**config.mk**
```make
export PLATFORM = asap7
export DESIGN_NAME = eth_tx_arbiter
export DESIGN_NICKNAME = d
export VERILOG_FILES = /design/src/rtl/eth_tx_arbiter.sv
export SDC_FILE = /design/constraint.sdc
export NUM_CORES = 1
export LEC_CHECK = 0
export BUFFER_PORTS_ARGS = -buffer_cell BUFx2_ASAP7_75t_R
export CORE_MARGIN = 1.2
export CORE_UTILIZATION = 44
export CORNER = BC
export DETAILED_ROUTE_END_ITERATION = 7
export PLACE_DENSITY = 0.79
export SYNTH_ARGS = -nofsm -noshare
export SYNTH_HDL_FRONTEND = slang
export SYNTH_SLANG_ARGS = --single-unit
```
**constraint.sdc**
```tcl
# times in ps, capacitances in fF
create_clock -name clk_mac -period 210 [get_ports clk_mac]
set_clock_uncertainty 5 [all_clocks]
set_input_delay 31.5 -clock clk_mac [delete_from_list [all_inputs] [get_ports clk_mac]]
set_output_delay 31.5 -clock clk_mac [all_outputs]
set_load 0.5 [all_outputs]
```
**src/rtl/eth_tx_arbiter.sv**
```systemverilog
// ---------------------------------------------------------------------------
// eth_tx_arbiter
//
// Shares the single eth_mac TX AXI-stream byte port between NUM_PORTS packet
// sources. Round-robin arbitration at packet granularity: once a port is
// granted it keeps the output until its tlast byte has handshaken. The port
// that just finished drops to the lowest priority for the next round.
// Lives entirely in the clk_mac domain.
//
// Parameters
//   NUM_PORTS    number of requesters, 2..8
//   IFG_CYCLES   idle cycles forced between packets (ETH_TX_ARB_IFG_EN only)
//
// Configuration macro
//   ETH_TX_ARB_IFG_EN  when defined, an inter-frame gap state holds the output
//                      idle for IFG_CYCLES cycles after every packet.
//                      IFG_CYCLES=0 behaves as if the macro were undefined.
//
// Ports
//   clk_mac        MAC clock, the only clock
//   rst_n          asynchronous active-low reset
//   s_axis_tdata   requester bytes, port k on [8k+7:8k]
//   s_axis_tvalid  per-port valid (also the arbitration request)
//   s_axis_tlast   per-port end of packet
//   s_axis_tready  per-port ready, only the granted bit can be 1
//   m_axis_tdata   to tx_axis_mac_tdata
//   m_axis_tvalid  to tx_axis_mac_tvalid
//   m_axis_tlast   to tx_axis_mac_tlast
//   m_axis_tready  from tx_axis_mac_tready
//   grant_idx      current / last granted port
//   busy           1 whenever not idle (packet or gap in progress)
//   pkt_done       one-cycle pulse after each tlast handshake
// ---------------------------------------------------------------------------
module eth_tx_arbiter #(
    parameter int NUM_PORTS  = 4,
    parameter int IFG_CYCLES = 12
) (
    input  logic                         clk_mac,
    input  logic                         rst_n,
    input  logic [NUM_PORTS*8-1:0]       s_axis_tdata,
    input  logic [NUM_PORTS-1:0]         s_axis_tvalid,
    input  logic [NUM_PORTS-1:0]         s_axis_tlast,
    output logic [NUM_PORTS-1:0]         s_axis_tready,
    output logic [7:0]                   m_axis_tdata,
    output logic                         m_axis_tvalid,
    output logic                         m_axis_tlast,
    input  logic                         m_axis_tready,
    output logic [$clog2(NUM_PORTS)-1:0] grant_idx,
    output logic                         busy,
    output logic                         pkt_done
);

    localparam int          IW   = $clog2(NUM_PORTS);
    // One extra bit so rr_ptr + offset can exceed NUM_PORTS-1 before wrapping.
    localparam logic [IW:0] NP_W = (IW + 1)'(NUM_PORTS);

    localparam logic [1:0] ST_IDLE = 2'd0;
    localparam logic [1:0] ST_PKT  = 2'd1;
`ifdef ETH_TX_ARB_IFG_EN
    localparam logic [1:0] ST_GAP  = 2'd2;

    localparam bit                GAP_EN   = (IFG_CYCLES > 0);
    localparam int                CW       = (IFG_CYCLES > 1) ? $clog2(IFG_CYCLES) : 1;
    localparam logic [CW-1:0]     GAP_LOAD = CW'((IFG_CYCLES > 0) ? (IFG_CYCLES - 1) : 0);

    logic [CW-1:0] gap_cnt;
`endif

    logic [1:0]    state;
    logic [IW-1:0] rr_ptr;
    logic [IW-1:0] winner;
    logic [IW-1:0] rr_next;
    logic          req_any;
    logic          in_pkt;
    logic          tlast_hs;

    // ------------------------------------------------------------------
    // Round-robin search: scan rr_ptr, rr_ptr+1, ... wrapping at NUM_PORTS
    // (not at 2^IW) so non-power-of-two port counts never select a
    // nonexistent port. The first hit is kept.
    // ------------------------------------------------------------------
    always_comb begin
        logic [IW:0] idx;
        winner  = rr_ptr;
        req_any = 1'b0;
        idx     = '0;
        for (int unsigned i = 0; i < NUM_PORTS; i++) begin
            idx = {1'b0, rr_ptr} + (IW + 1)'(i);
            if (idx >= NP_W) begin
                idx = idx - NP_W;
            end
            if (!req_any && s_axis_tvalid[idx[IW-1:0]]) begin
                req_any = 1'b1;
                winner  = idx[IW-1:0];
            end
        end
    end

    assign rr_next = (grant_idx == IW'(NUM_PORTS - 1)) ? '0 : grant_idx + IW'(1);

    // ------------------------------------------------------------------
    // Datapath: purely combinational mux from the granted port, forced
    // to zero outside ST_PKT so the MAC sees nothing during arbitration,
    // gap or reset.
    // ------------------------------------------------------------------
    assign in_pkt        = (state == ST_PKT);
    assign m_axis_tvalid = in_pkt & s_axis_tvalid[grant_idx];
    assign m_axis_tlast  = in_pkt & s_axis_tlast[grant_idx];
    assign m_axis_tdata  = in_pkt ? s_axis_tdata[{grant_idx, 3'b000} +: 8] : '0;
    assign tlast_hs      = m_axis_tvalid & m_axis_tready & m_axis_tlast;
    assign busy          = (state != ST_IDLE);

    always_comb begin
        s_axis_tready = '0;
        for (int unsigned i = 0; i < NUM_PORTS; i++) begin
            s_axis_tready[i] = in_pkt & m_axis_tready & (grant_idx == IW'(i));
        end
    end

    // ------------------------------------------------------------------
    // Control FSM
    // ------------------------------------------------------------------
    always_ff @(posedge clk_mac or negedge rst_n) begin
        if (!rst_n) begin
            state     <= ST_IDLE;
            grant_idx <= '0;
            rr_ptr    <= '0;
            pkt_done  <= 1'b0;
`ifdef ETH_TX_ARB_IFG_EN
            gap_cnt   <= '0;
`endif
        end else begin
            pkt_done <= 1'b0;
            case (state)
                ST_IDLE: begin
                    if (req_any) begin
                        grant_idx <= winner;
                        state     <= ST_PKT;
                    end
                end
                ST_PKT: begin
                    // Grant is locked until tlast handshakes; a stalled
                    // source simply holds m_axis_tvalid low.
                    if (tlast_hs) begin
                        pkt_done <= 1'b1;
                        rr_ptr   <= rr_next;
`ifdef ETH_TX_ARB_IFG_EN
                        if (GAP_EN) begin
                            state   <= ST_GAP;
                            gap_cnt <= GAP_LOAD;
                        end else begin
                            state   <= ST_IDLE;
                        end
`else
                        state    <= ST_IDLE;
`endif
                    end
                end
`ifdef ETH_TX_ARB_IFG_EN
                ST_GAP: begin
                    // Loaded with IFG_CYCLES-1 and left on zero: the state
                    // lasts exactly IFG_CYCLES cycles.
                    if (gap_cnt == '0) begin
                        state <= ST_IDLE;
                    end else begin
                        gap_cnt <= gap_cnt - CW'(1);
                    end
                end
`endif
                default: begin
                    state <= ST_IDLE;
                end
            endcase
        end
    end

endmodule

```
## Word level (Yosys, flattened, before mapping)

Index checks and enable logic that the tools add are counted.
Widths: inputs -> output; s select.

| operators by class | value |
|---|---|
| add/subtract/negate cells | 8 |
| $mul | 0 |
| divide/modulo/power cells | 0 |
| $lt $le $gt $ge | 9 |
| eq/ne operators | 6 |
| shift-type cells | 1 |
| multiplexer cells | 31 |
| bitwise operators | 9 |
| reduce and logical (&&, ||, !) cells | 12 |

Operators by type and width:

| kind | number |
|---|---|
| $shiftx 32x6->8 | 1 |
| $mux 2 | 11 |
| $lt 2x3->1 const B | 5 |
| $bmux 1 s2 | 6 |
| $mux 1 | 12 |
| $and 1x1->1 | 9 |
| $ge 3x3->1 const B | 3 |
| $mux 8 | 1 |
| $sub 2x1->2 const B | 4 |
| $add 2x2->3 const B | 2 |
| $reduce_and 2->1 | 3 |
| $eq 2x1->1 const B | 2 |
| $eq 2x2->1 const B | 2 |
| $logic_not 2->1 | 2 |
| $pmux 2 s2 | 1 |
| $add 2x1->3 const B | 1 |
| $ge 2x3->1 const B | 1 |
| $logic_and 1x1->1 | 3 |
| $logic_not 1->1 | 3 |
| $add 2x1->2 const B | 1 |
| $ne 2x1->1 const B | 1 |
| $ne 2x2->1 const B | 1 |
| $reduce_bool 2->1 | 1 |

| storage, ports and cells | value |
|---|---|
| flip-flop bits (word level) | 7 |
| bits in latches | 0 |
| RAM bits | 0 |
| memory bits (read-only) | 0 |
| output and inout port bits | 18 |
| memories kept | 0 |

## Longest topological paths before layout

Gate-level depths: netlist (run 1).

| logic depth | value |
|---|---|
| depth after elaboration | 16 |
| mapped depth | 6 |
| mapped depth without buffers | 5 |

## Worst setup path before layout (run 1)

OpenSTA, ideal clock, no wires.

| timing | value |
|---|---|
| path type | reg2out |
| from | register grant_idx[1] |
| to | output m_axis_tdata[0] |
| arrival time | 162.1 ps |
| required time | 173.5 ps |
| slack | 11.4 ps |
| cell stages (with the launch flop) | 7 |
| path through | DFFASRHQNx1 -> BUFx6f -> BUFx2 -> BUFx2 -> AND2x2 -> AO21x1 -> OA211x2 |

| on the way | value |
|---|---|
| word-level cells in the longest chain between the ends | 2 |

RTL lines:

| element | RTL line | text |
|---|---|---|
| start, declared | 48 | `output logic [$clog2(NUM_PORTS)-1:0] grant_idx,` |
| start signal, assigned | 137 | `grant_idx <= winner;` |
| $shiftx 32x6->8 | 109 | `assign m_axis_tdata = in_pkt ? s_axis_tdata[{grant_idx, 3'b000} +: 8] : '0;` |
| $mux 8 | 109 |  |
| end, declared | 44 | `output logic [7:0] m_axis_tdata,` |

Every way passes these cells.

## Worst setup path after layout (run 1)

| timing | value |
|---|---|
| from | register grant_idx[1] |
| to | output m_axis_tdata[5] |

Same word-level chain as after synthesis.

==> results.txt, run 1 <==
Status: complete, but fails checks
Failing checks: negative setup slack
DR pass1 iterations: 3
Area grow syn2layout: 54.8%
Syn. warnings: 1
Gp weighted congestion: 0.522
Pwr Density: 38700 mW/mm²
Cell breakdown of the critical path: BUFx6f > AND2x2 > AO21x1 > OR2x2 > OA211x2 > BUFx2
Internal power component: 448 µW
Vias in the first global route: 1383
Worst EP required: 174 ps
Worst slew pin tran: 36.6 ps
Tcrit/Tclk final: 106%
Relative slew slack: 88.6%
ANT cells: 0
CTS sink count: 6
Pre-CTS setup slack: 3.59 ps
Num rows: 18
ANT nets after route: 0
IO Pins: 61
CTS clk-pin slew, worst paths: 10 ps
WL final: 345 µm
Worst path top cell family by delay: flip-flops
Main combinational cell family by area after synthesis: compound AO/OA/AOI/OAI gates
Worst-case reg-to-reg path depth: 7
Post-synthesis xor/xnor area fraction: 1.36%
H-tree depth: 1
Post-route minimum period: 223 ps
Drt wl/cell: 1.56 µm
Core Footprint: 24.7 µm²
Iter 0 DRT Violations: 25
Crit path kind: flop to output pin
Adder-Cell Fraction of Synth Area: 0%
Setup violators final: 11
Critical Path End Type: output pin
Synth unique cells: 23
Gr ovfl total: 0
Vias per inst: 5.86
CP max stage cell: DFFASRHQNx1
Die X: 7.57 µm
Die Y: 7.57 µm
CP arrival: 186 ps
Post-synthesis simple-gate area fraction: 33.3%
Fin worst setup slack: -12.7 ps
Mean area per synthesized cell: 0.104 µm²
RR Endpoint: rr_ptr[0]
Global-route wire length before repair: 561 µm
#FFs+latches synth: 6
Flop2flop setup slack: -3 ps
Total Routing Usage GR: 7.47%
RSZ-0062 raised after global routing: true
CTS Buf Count: 3
Largest net degree at the start of global routing: 20
Worst skew pair latency: 26 ps
Root buf cell: BUFx2
Die Area: 57.3 µm²
Clk buf depth: 2
Max Cap Violations: 0
DP HPWL: 286 µm
Synthesized area: 11.8 µm²
Clock share of power: 4.8%
Crit-path max FO: 9
Via count: 1296
Fmax: 4490 MHz
Cells after synthesis: 113
Sequential power share: 13.9%
Switching Share: 36.3%
Ratio of cells with drive above 1 in the final layout: 66.5%
CP peak stage delay: 49 ps
Initial Util: 47.6%
Logic pwr share: 81.3%
HP Class: primary input to async pin
Post-layout net count: 230
DRC viols: 0
Sequential area share after synthesis: 19.4%
P_sw: 256 µW
PortBufs: 60
Minimum hold slack: 6.31 ps
Startpoint Class: flop
CTS tree: done
Worst path bufs/invs: 2
Reg2Reg Launch Point: grant_idx[1]
Compound-cell area share of the yosys netlist: 35.0%
Max Slew Vio Count: 0
Leak: 0.0112 µW
Final Hold Viols: 0
Worst VDD drop: 16.9 mV
-- sequential cells by signal, indices dropped and copies added, names as in the netlist --
register	flops
pkt_done	1
rr_ptr	2
grant_idx	2
state	1
-- power by group through the flow --
stage	clock network, µW	registers (µW)	logic, µW
after global routing	36.2	100	600
after global placement	0	96.6	531
after detailed placement	0	97.5	535
final	34.0	97.8	573
after floorplan	0	97.2	387
after CTS	34.4	97.9	570
-- synthesized netlist by cell type (all sizes together) --
library cell | n | area (µm²)
AND3 | 3 | 0.262
OA21 | 5 | 0.510
NOR2 | 1 | 0.0875
OR2 | 9 | 0.787
DFFASRHQN | 6 | 2.27
NAND2 | 7 | 0.612
XOR2 | 1 | 0.160
TIEHI | 1 | 0.0437
OR4 | 1 | 0.102
OAI22 | 1 | 0.146
OA211 | 13 | 1.52
OR5 | 1 | 0.131
BUF | 7 | 0.598
AND2 | 18 | 1.57
AO22 | 1 | 0.131
INV | 14 | 0.656
OR3 | 4 | 0.350
AO221 | 1 | 0.146
AO21 | 19 | 1.66
-- through the flow --
stage                     setup TNS [ps]  cells  cell area, µm²  total power (µW)  utilization, %
after floorplan                        0    118            12.0               484               -
after global placement                 0    213            17.4               627            70.4
after detailed placement               0    213            17.4               633            70.4
after CTS                           -100    221            18.2               702            73.6
after global routing                -184    221            18.2               737            73.8
final                               -103    221            18.2               704            73.8
-- worst max-delay path by stage --
| stage | start | endpoint | slack [ps] | depth (start not counted) |
|---|---|---|---|---|
| after CTS | grant_idx[1] | m_axis_tdata[5] | -13 | 6 |
| after detailed placement | grant_idx[1] | m_axis_tdata[5] | 4 | 6 |
| after global placement | grant_idx[1] | m_axis_tdata[0] | 9 | 6 |
| after floorplan | grant_idx[1] | m_axis_tdata[0] | 11 | 6 |
| final | grant_idx[1] | m_axis_tdata[5] | -13 | 6 |
| after global routing | grant_idx[1] | m_axis_tdata[5] | -19 | 6 |
-- kinds of logic (layout without fill, tap and decap cells) --
kind of cell,Yosys count,count (layout)
AND/OR/NAND/NOR,44,44
AO/OA/AOI/OAI,40,40
buffers and inverters,21,88
flip-flops,6,6
other,1,6
XOR/XNOR,1,1
-- cells in the final DEF (no fill, tap or decap), drive strengths merged, types with 3 or more instances in the layout --
| cell type | synthesis | layout |
|---|---|---|
| OR3 | 4 | 4 |
| TIEHI | 1 | 6 |
| NAND2 | 7 | 7 |
| AO21 | 19 | 19 |
| BUF | 7 | 74 |
| OA21 | 5 | 5 |
| OA211 | 13 | 13 |
| AND2 | 18 | 18 |
| OR2 | 9 | 9 |
| AND3 | 3 | 3 |
| DFFASRHQN | 6 | 6 |
| INV | 14 | 14 |
-- layer usage --
layer	wire length [µm]	part of all wire (%)	GRT usage [%]
M7	0	0	0
M6	0	0	0
M5	44	13	6.35
M4	35	10	2.85
M3	153	44	14.9
M2	111	32	12.8
-- timing repair --
item,in CTS,in global routing
setup endpoints to repair,8,12
gates cloned,1,0
endpoints found under the hold margin,6,0
pin swaps,1,0
gates resized for setup,3,2
setup buffers,3,0
hold buffers,1,0
-- layout make-up --
class,instances,area [µm²]
Clock buffer,3,0.219
Fill cell,140,6.47
Inverter,14,0.685
Multi-Input combinational cell,85,8.18
Sequential cell,6,2.27
Tap cell,36,1.05
Tie cell,6,0.262
Timing Repair Buffer,71,5.53
Note: power is estimated with default switching activity, not from simulation.
==> run 2, diff against run 1 <==
Settings changed: ABC_AREA set to 1, CELL_PAD_IN_SITES_DETAIL_PLACEMENT set to 0, CELL_PAD_IN_SITES_GLOBAL_PLACEMENT set to 1, CORE_UTILIZATION 44 to 34, PLACE_DENSITY 0.79 to 0.78, SKIP_CTS_REPAIR_TIMING set to 1.
==> run 2 against run 1 <==
The run now ends clean. Non-clock buffer count grew 12. Worst setup slack better by 13 ps. Clock power decreased by 3%. Flip-flop and latch count is the same. Hold slack better by 1.4 ps. Sequential share of layout area is 2.8 points lower. Via count increased by 13%. First-iteration DRC count down 4.0%. Final area up 28%. Power rose by 48%. Register-to-register slack better by 5 ps.
==> results.txt, run 2 <==
Status: complete, no violations
Critical Path End Type: output pin
CP peak stage delay: 49 ps (about the same)
Area leader, netlist: AO22x1
Synthesized area: 14.9 µm² (+27%)
ANT nets after route: 0 (unchanged)
Worst path top cell family by delay: flip-flops
Iter 0 DRT Violations: 24 (-4.0%)
Fmax: 4770 MHz (+6.3%)
Post-synthesis simple-gate area fraction: 34.5% (+1.3 points)
WL final: 438 µm (+27%)
Adder-Cell Fraction of Synth Area: 0% (unchanged)
Gr ovfl total: 0 (unchanged)
FILL cells: 234 (+67%)
Cell mode on critical path: BUFx3
CP arrival: 173 ps (-13 ps)
CTS tree: done
Total power: 1050 µW (+48%)
Mean area per synthesized cell: 0.119 µm² (+14%)
Die Y: 9.03 µm (+19%)
Die X: 9.03 µm (+19%)
Most used DFF post-synth: DFFASRHQNx1
Via count: 1458 (+13%)
Worst skew pair latency: 26 ps (about the same)
Commonest non-fill, non-tap cell in the layout: BUFx2
Worst path bufs/invs: 3 (+1)
Drt wl/cell: 1.71 µm (+9.6%)
Post-synthesis xor/xnor area fraction: 2.24% (+0.88 points)
Synth unique cells: 26 (+13%)
Worst VDD drop: 9.73 mV (-42%)
Commonest non-fill, non-tap cells in the layout: 56 x BUFx2, 22 x BUFx3, 16 x NOR2x1
Vias in the first global route: 1422 (+2.8%)
Gp weighted congestion: 0.567 (+8.7%)
Critical Path Source: grant_idx[1]
#FFs+latches synth: 6 (unchanged)
Pre-CTS setup slack: 0.422 ps (-3.17 ps)
Main combinational cell family by area after synthesis: compound AO/OA/AOI/OAI gates
DP HPWL: 368 µm (+29%)
Worst slew pin tran: 49.5 ps (+12.9 ps)
Setup violators final: 0 (-11)
Clk buf depth: 2 (unchanged)
Max Cap Violations: 0 (unchanged)
ANT cells: 0 (unchanged)
Reg2Reg Launch Point: rr_ptr[1]
Die Area: 81.5 µm² (+42%)
Final Hold Viols: 0 (unchanged)
DRC viols: 0 (unchanged)
Top-count cell post-synth: NOR2x1
FFs w/ async S/R, synth: 100% (unchanged)
Cell breakdown of the critical path: BUFx3 > AND2x4 > BUFx6f > AO22x2 > OA21x2 > BUFx3
Cells after synthesis: 126 (+12%)
Core Footprint: 40.6 µm² (+64%)
CP max stage cell: DFFASRHQNx1
Largest registers: grant_idx (2), rr_ptr (2)
Fin worst setup slack: 0.486 ps (+13.2 ps)
Root buf cell: BUFx2
Vias per inst: 5.70 (-2.9%)
H-tree depth: 1 (unchanged)
Crit path kind: flop to output pin
Top-area cell type share of the netlist area: 15.8% (-3.5 points)
Compound-cell area share of the yosys netlist: 38.0% (+3.1 points)
Post-route minimum period: 210 ps (-13.2 ps)
CTS sink count: 6 (unchanged)
Largest net degree at the start of global routing: 12 (-40%)
Max Slew Vio Count: 0 (unchanged)
PortBufs: 60 (unchanged)
Num rows: 23 (+5)
DR pass1 iterations: 3 (unchanged)
Leak: 0.0135 µW (+21%)
IO Pins: 61 (unchanged)
Startpoint Class: flop
Post-layout net count: 255 (+11%)
Worst EP required: 174 ps (about the same)
Ranking of synthesized cells by area: AO22x1 16%, DFFASRHQNx1 15%, NOR2x1 12%
HP Class: primary input to async pin
Ratio of cells with drive above 1 in the final layout: 59.0% (-7.4 points)
Initial Util: 36.8% (-11 points)
Pwr Density: 44800 mW/mm² (+16%)
Post-synth top cells: 20 x NOR2x1, 18 x AO22x1, 12 x NAND2x1, 11 x OAI21x1
Area grow syn2layout: 56.2%
CTS clk-pin slew, worst paths: 9 ps (about the same)
Crit-path max FO: 5 (-4)
RSZ-0062 raised after global routing: true
Global-route wire length before repair: 639 µm (+14%)
Syn. warnings: 1 (unchanged)
Total Routing Usage GR: 6.16% (-1.3 points)
Tcrit/Tclk final: 99.8% (-6.3 points)
Relative slew slack: 84.5% (-4.0 points)
Sequential area share after synthesis: 15.2% (-4.1 points)
CTS Buf Count: 3 (unchanged)
run 2: changes by cell type after synthesis, sizes merged, moves of 11 or more:
cell / before / now
OAI21: 0 / 11
AO22: 1 / 18
NOR2: 1 / 20
OA211: 13 / 0
AO21: 19 / 2
AND2: 18 / 5
run 2: routing by layer:
| layer | up-vias | wire length (µm) | global-route usage (%) |
|---|---|---|---|
| M4 | 28 | 53 | 1.24 |
| M1 | 593 | - | - |
| M5 | 0 | 33 | 3.45 |
| M2 | 745 | 153 | 13.2 |
| M6 | 0 | 0 | 0 |
| M7 | - | 0 | 0 |
| M3 | 92 | 197 | 12.1 |
run 2: path summary, 6_finish.rpt:
kind                                         to  slack (ps)  cells past startpoint
worst max-delay path            m_axis_tdata[1]         0.5                      6
max in group asynchronous             rr_ptr[1]         181                      2
worst max register to register     grant_idx[1]           2                      9
worst min-delay path               grant_idx[0]           8                      2
min in group clk_mac                   pkt_done          39                      3
worst min register to register         state[0]          45                      1
run 2: report_power, final:
group          switching, µW  internal [µW]  total (µW)
sequential              22.1           69.6        91.7
combinational            452            469         921
clock                   14.0           18.9        32.9
run 2: kinds of logic after synthesis:
family,count (synthesis)
and+or+nand+nor,50
other,1
buffers and inverters,20
xor gates and xnor gates,2
DFF,6
AOI/OAI and AO/OA,47
run 2: per-stage QoR:
step / std cells / TNS [ps] / hold slack, ps / utilization (%) / instance area [µm²]
after floorplan: 131 / -6.92 / 9.60 / - / 15.2
after global placement: 245 / 0 / 29.0 / 52.9 / 21.5
after detailed placement: 245 / 0 / 29.5 / 52.9 / 21.5
after CTS: 248 / -110 / -3.67 / 53.5 / 21.7
after global routing: 256 / -35.9 / 6.69 / 57.5 / 23.3
final: 256 / 0 / 7.74 / 57.5 / 23.3
run 2: final cells by class:
| class | count | area (µm²) | area share (%) |
|---|---|---|---|
| Tap cell | 46 | 1.34 | 5.75 |
| Timing Repair Buffer | 83 | 6.93 | 29.7 |
| Tie cell | 6 | 0.262 | 1.12 |
| Multi-Input combinational cell | 99 | 11.6 | 49.7 |
| Inverter | 13 | 0.729 | 3.12 |
| Sequential cell | 6 | 2.27 | 9.74 |
| Clock buffer | 3 | 0.219 | 0.937 |
==> run 3, diff against run 2 <==
Settings changed: ABC_AREA 1 to not set, CORE_UTILIZATION 34 to 30.
==> run 3 against run 2 <==
The flow now finishes with violations (negative setup slack). Combinational power decreased by 37%. Clock-buffer cell count unchanged. Register-to-register slack about the same. Critical path depth stayed put. Critical path type unchanged.
==> results.txt, run 3 (same netlist as run 1, synthesis figures left out) <==
Total Routing Usage GR: 5.97% (-0.19 points)
M4 wire len: 56 µm (+5.7%)
RR Endpoint: rr_ptr[0]
Worst VDD drop: 6.52 mV (-33%)
Setup violators final: 10 (+10)
Status: complete, but fails checks
CTS tree: done
WL final: 364 µm (-17%)
Fmax: 4570 MHz (-4.2%)
Drt wl/cell: 1.58 µm (-7.5%)
Post-route minimum period: 219 ps (+9.17 ps)
Ratio of cells with drive above 1 in the final layout: 66.7% (+7.6 points)
Crit-path max FO: 13 (+8)
Worst path top cell family by delay: flip-flops
Area grow syn2layout: 57.5%
WP depth: 6 (unchanged)
DP HPWL: 311 µm (-15%)
FILL cells: 230 (-1.7%)
ANT cells: 0 (unchanged)
CTS sink count: 6 (unchanged)
Vias in the first global route: 1249 (-12%)
RSZ-0062 raised after global routing: true
Worst slew pin tran: 37.7 ps (-11.8 ps)
DRC viols: 0 (unchanged)
CP max stage cell: DFFASRHQNx1
Placed cell areas: 17.7 µm² (-18%)
Via count: 1280 (-12%)
Num rows: 22 (-4.3%)
Max Cap Violations: 0 (unchanged)
Final Hold Viols: 0 (unchanged)
HP Class: primary input to async pin
Die X: 8.66 µm (-4.1%)
Fin worst setup slack: -8.68 ps (-9.17 ps)
Cell breakdown of the critical path: BUFx6f > AND2x2 > AO21x1 > OR2x2 > OA211x2 > BUFx2
Largest registers: grant_idx (2), rr_ptr (2)
Leak: 0.0112 µW (-17%)
Iter 0 DRT Violations: 28 (+17%)
Critical Path End Type: output pin
DR pass1 iterations: 3 (unchanged)
PortBufs: 60 (unchanged)
Worst path bufs/invs: 2 (-1)
Placed cells: 222 (-9.4%)
Root buf cell: BUFx2
ANT nets after route: 0 (unchanged)
CP peak stage delay: 48 ps (about the same)
IO Pins: 61 (unchanged)
H-tree depth: 1 (unchanged)
Flop2flop setup slack: 1 ps (about the same)
Die Area: 75.0 µm² (-8.0%)
Final cell count without fillers: 230 (-10%)
Tcrit/Tclk final: 104% (+4.4 points)
Failing checks: negative setup slack
Max Slew Vio Count: 0 (unchanged)
Largest net degree at the start of global routing: 17 (+5)
Fin area: 18.5 µm² (-21%)
Startpoint Class: flop
CTS Buf Count: 3 (unchanged)
Crit path kind: flop to output pin
Total power: 707 µW (-32%)
Die Y: 8.66 µm (-4.1%)
Worst EP required: 174 ps (about the same)
Worst skew pair latency: 26 ps (about the same)
Critical Path Source: grant_idx[1]
Initial Util: 31.9% (-5.0 points)
Minimum hold slack: 7.69 ps (-0.0513 ps)
WL M3: 156 µm (-21%)
CTS clk-pin slew, worst paths: 9 ps (about the same)
Clk buf depth: 2 (unchanged)
Critical Path Sink: m_axis_tdata[6]
CP arrival: 182 ps (+9 ps)
Core Footprint: 36.9 µm² (-9.1%)
Vias per inst: 5.57 (-2.3%)
Commonest non-fill, non-tap cells in the layout: 63 x BUFx2, 19 x AO21x1, 18 x AND2x2
Post-layout net count: 231 (-9.4%)
Gr ovfl total: 0 (unchanged)
Total Neg Setup Slack: -74.4 ps (-74.4 ps)
Worst-case reg-to-reg path depth: 7 (-2)
Global-route wire length before repair: 583 µm (-8.8%)
Relative slew slack: 88.2% (+3.7 points)
Reg2Reg Launch Point: grant_idx[1]
Commonest non-fill, non-tap cell in the layout: BUFx2
Wl on M2: 134 µm (-12%)
Pwr Density: 38200 mW/mm² (-15%)
Gp weighted congestion: 0.543 (-4.4%)
run 3: worst register-to-register path, stage delays in order (launching register included):
cell and delay [ps]:
DFFASRHQNx1 48, BUFx6f 19, BUFx6f 15, NAND2x1 6, OA211x2 26, OR5x2 47, NAND2x1 12, OA21x2 17
run 3: area by class of cell:
class	instances	area, µm²	share of cell area (%)
tie	6	0.262	1.42
inverter	14	0.685	3.70
clock buffer	3	0.219	1.18
timing repair buffer	72	5.60	30.3
multi-input combinational	85	8.18	44.2
tap	44	1.28	6.93
sequential	6	2.27	12.3
run 3: worst min-delay path by stage:
| stage | to | depth (start not counted) |
|---|---|---|
| 2_1_floorplan | grant_idx[0] | 0 |
| 3_3_place_gp | rr_ptr[1] | 1 |
| 3_5_place_dp | rr_ptr[1] | 1 |
| 4_1_cts | state[0] | 1 |
| 5_1_grt | state[0] | 2 |
| 6_report | rr_ptr[1] | 2 |
run 3: through the flow:
step / setup WS (ps) / utilization (%)
finish: -8.68 / 50.2
detailed placement: 16.2 / 48.0
CTS: -13.5 / 48.6
floorplan: 11.4 / -
global route: -13.9 / 50.2
global placement: 17.1 / 48.0
run 3: metal layers:
metal  track usage, %  vias up  part of all wire, %
M1                  -      526                    -
M7                  0        -                    0
M2               11.7      642                   37
M4               5.51       21                   15
M6                  0        0                    0
M5               1.80        0                  4.4
M3               10.5       91                   43
run 3: report_power, final:
part | switching (µW) | total [µW] | internal (µW) | leakage [µW]
clock | 14.8 | 33.8 | 18.9 | 0.000130
combinational | 219 | 577 | 357 | 0.0104
sequential | 23.0 | 96.8 | 73.7 | 0.000716
total | 257 | 707 | 450 | 0.0112
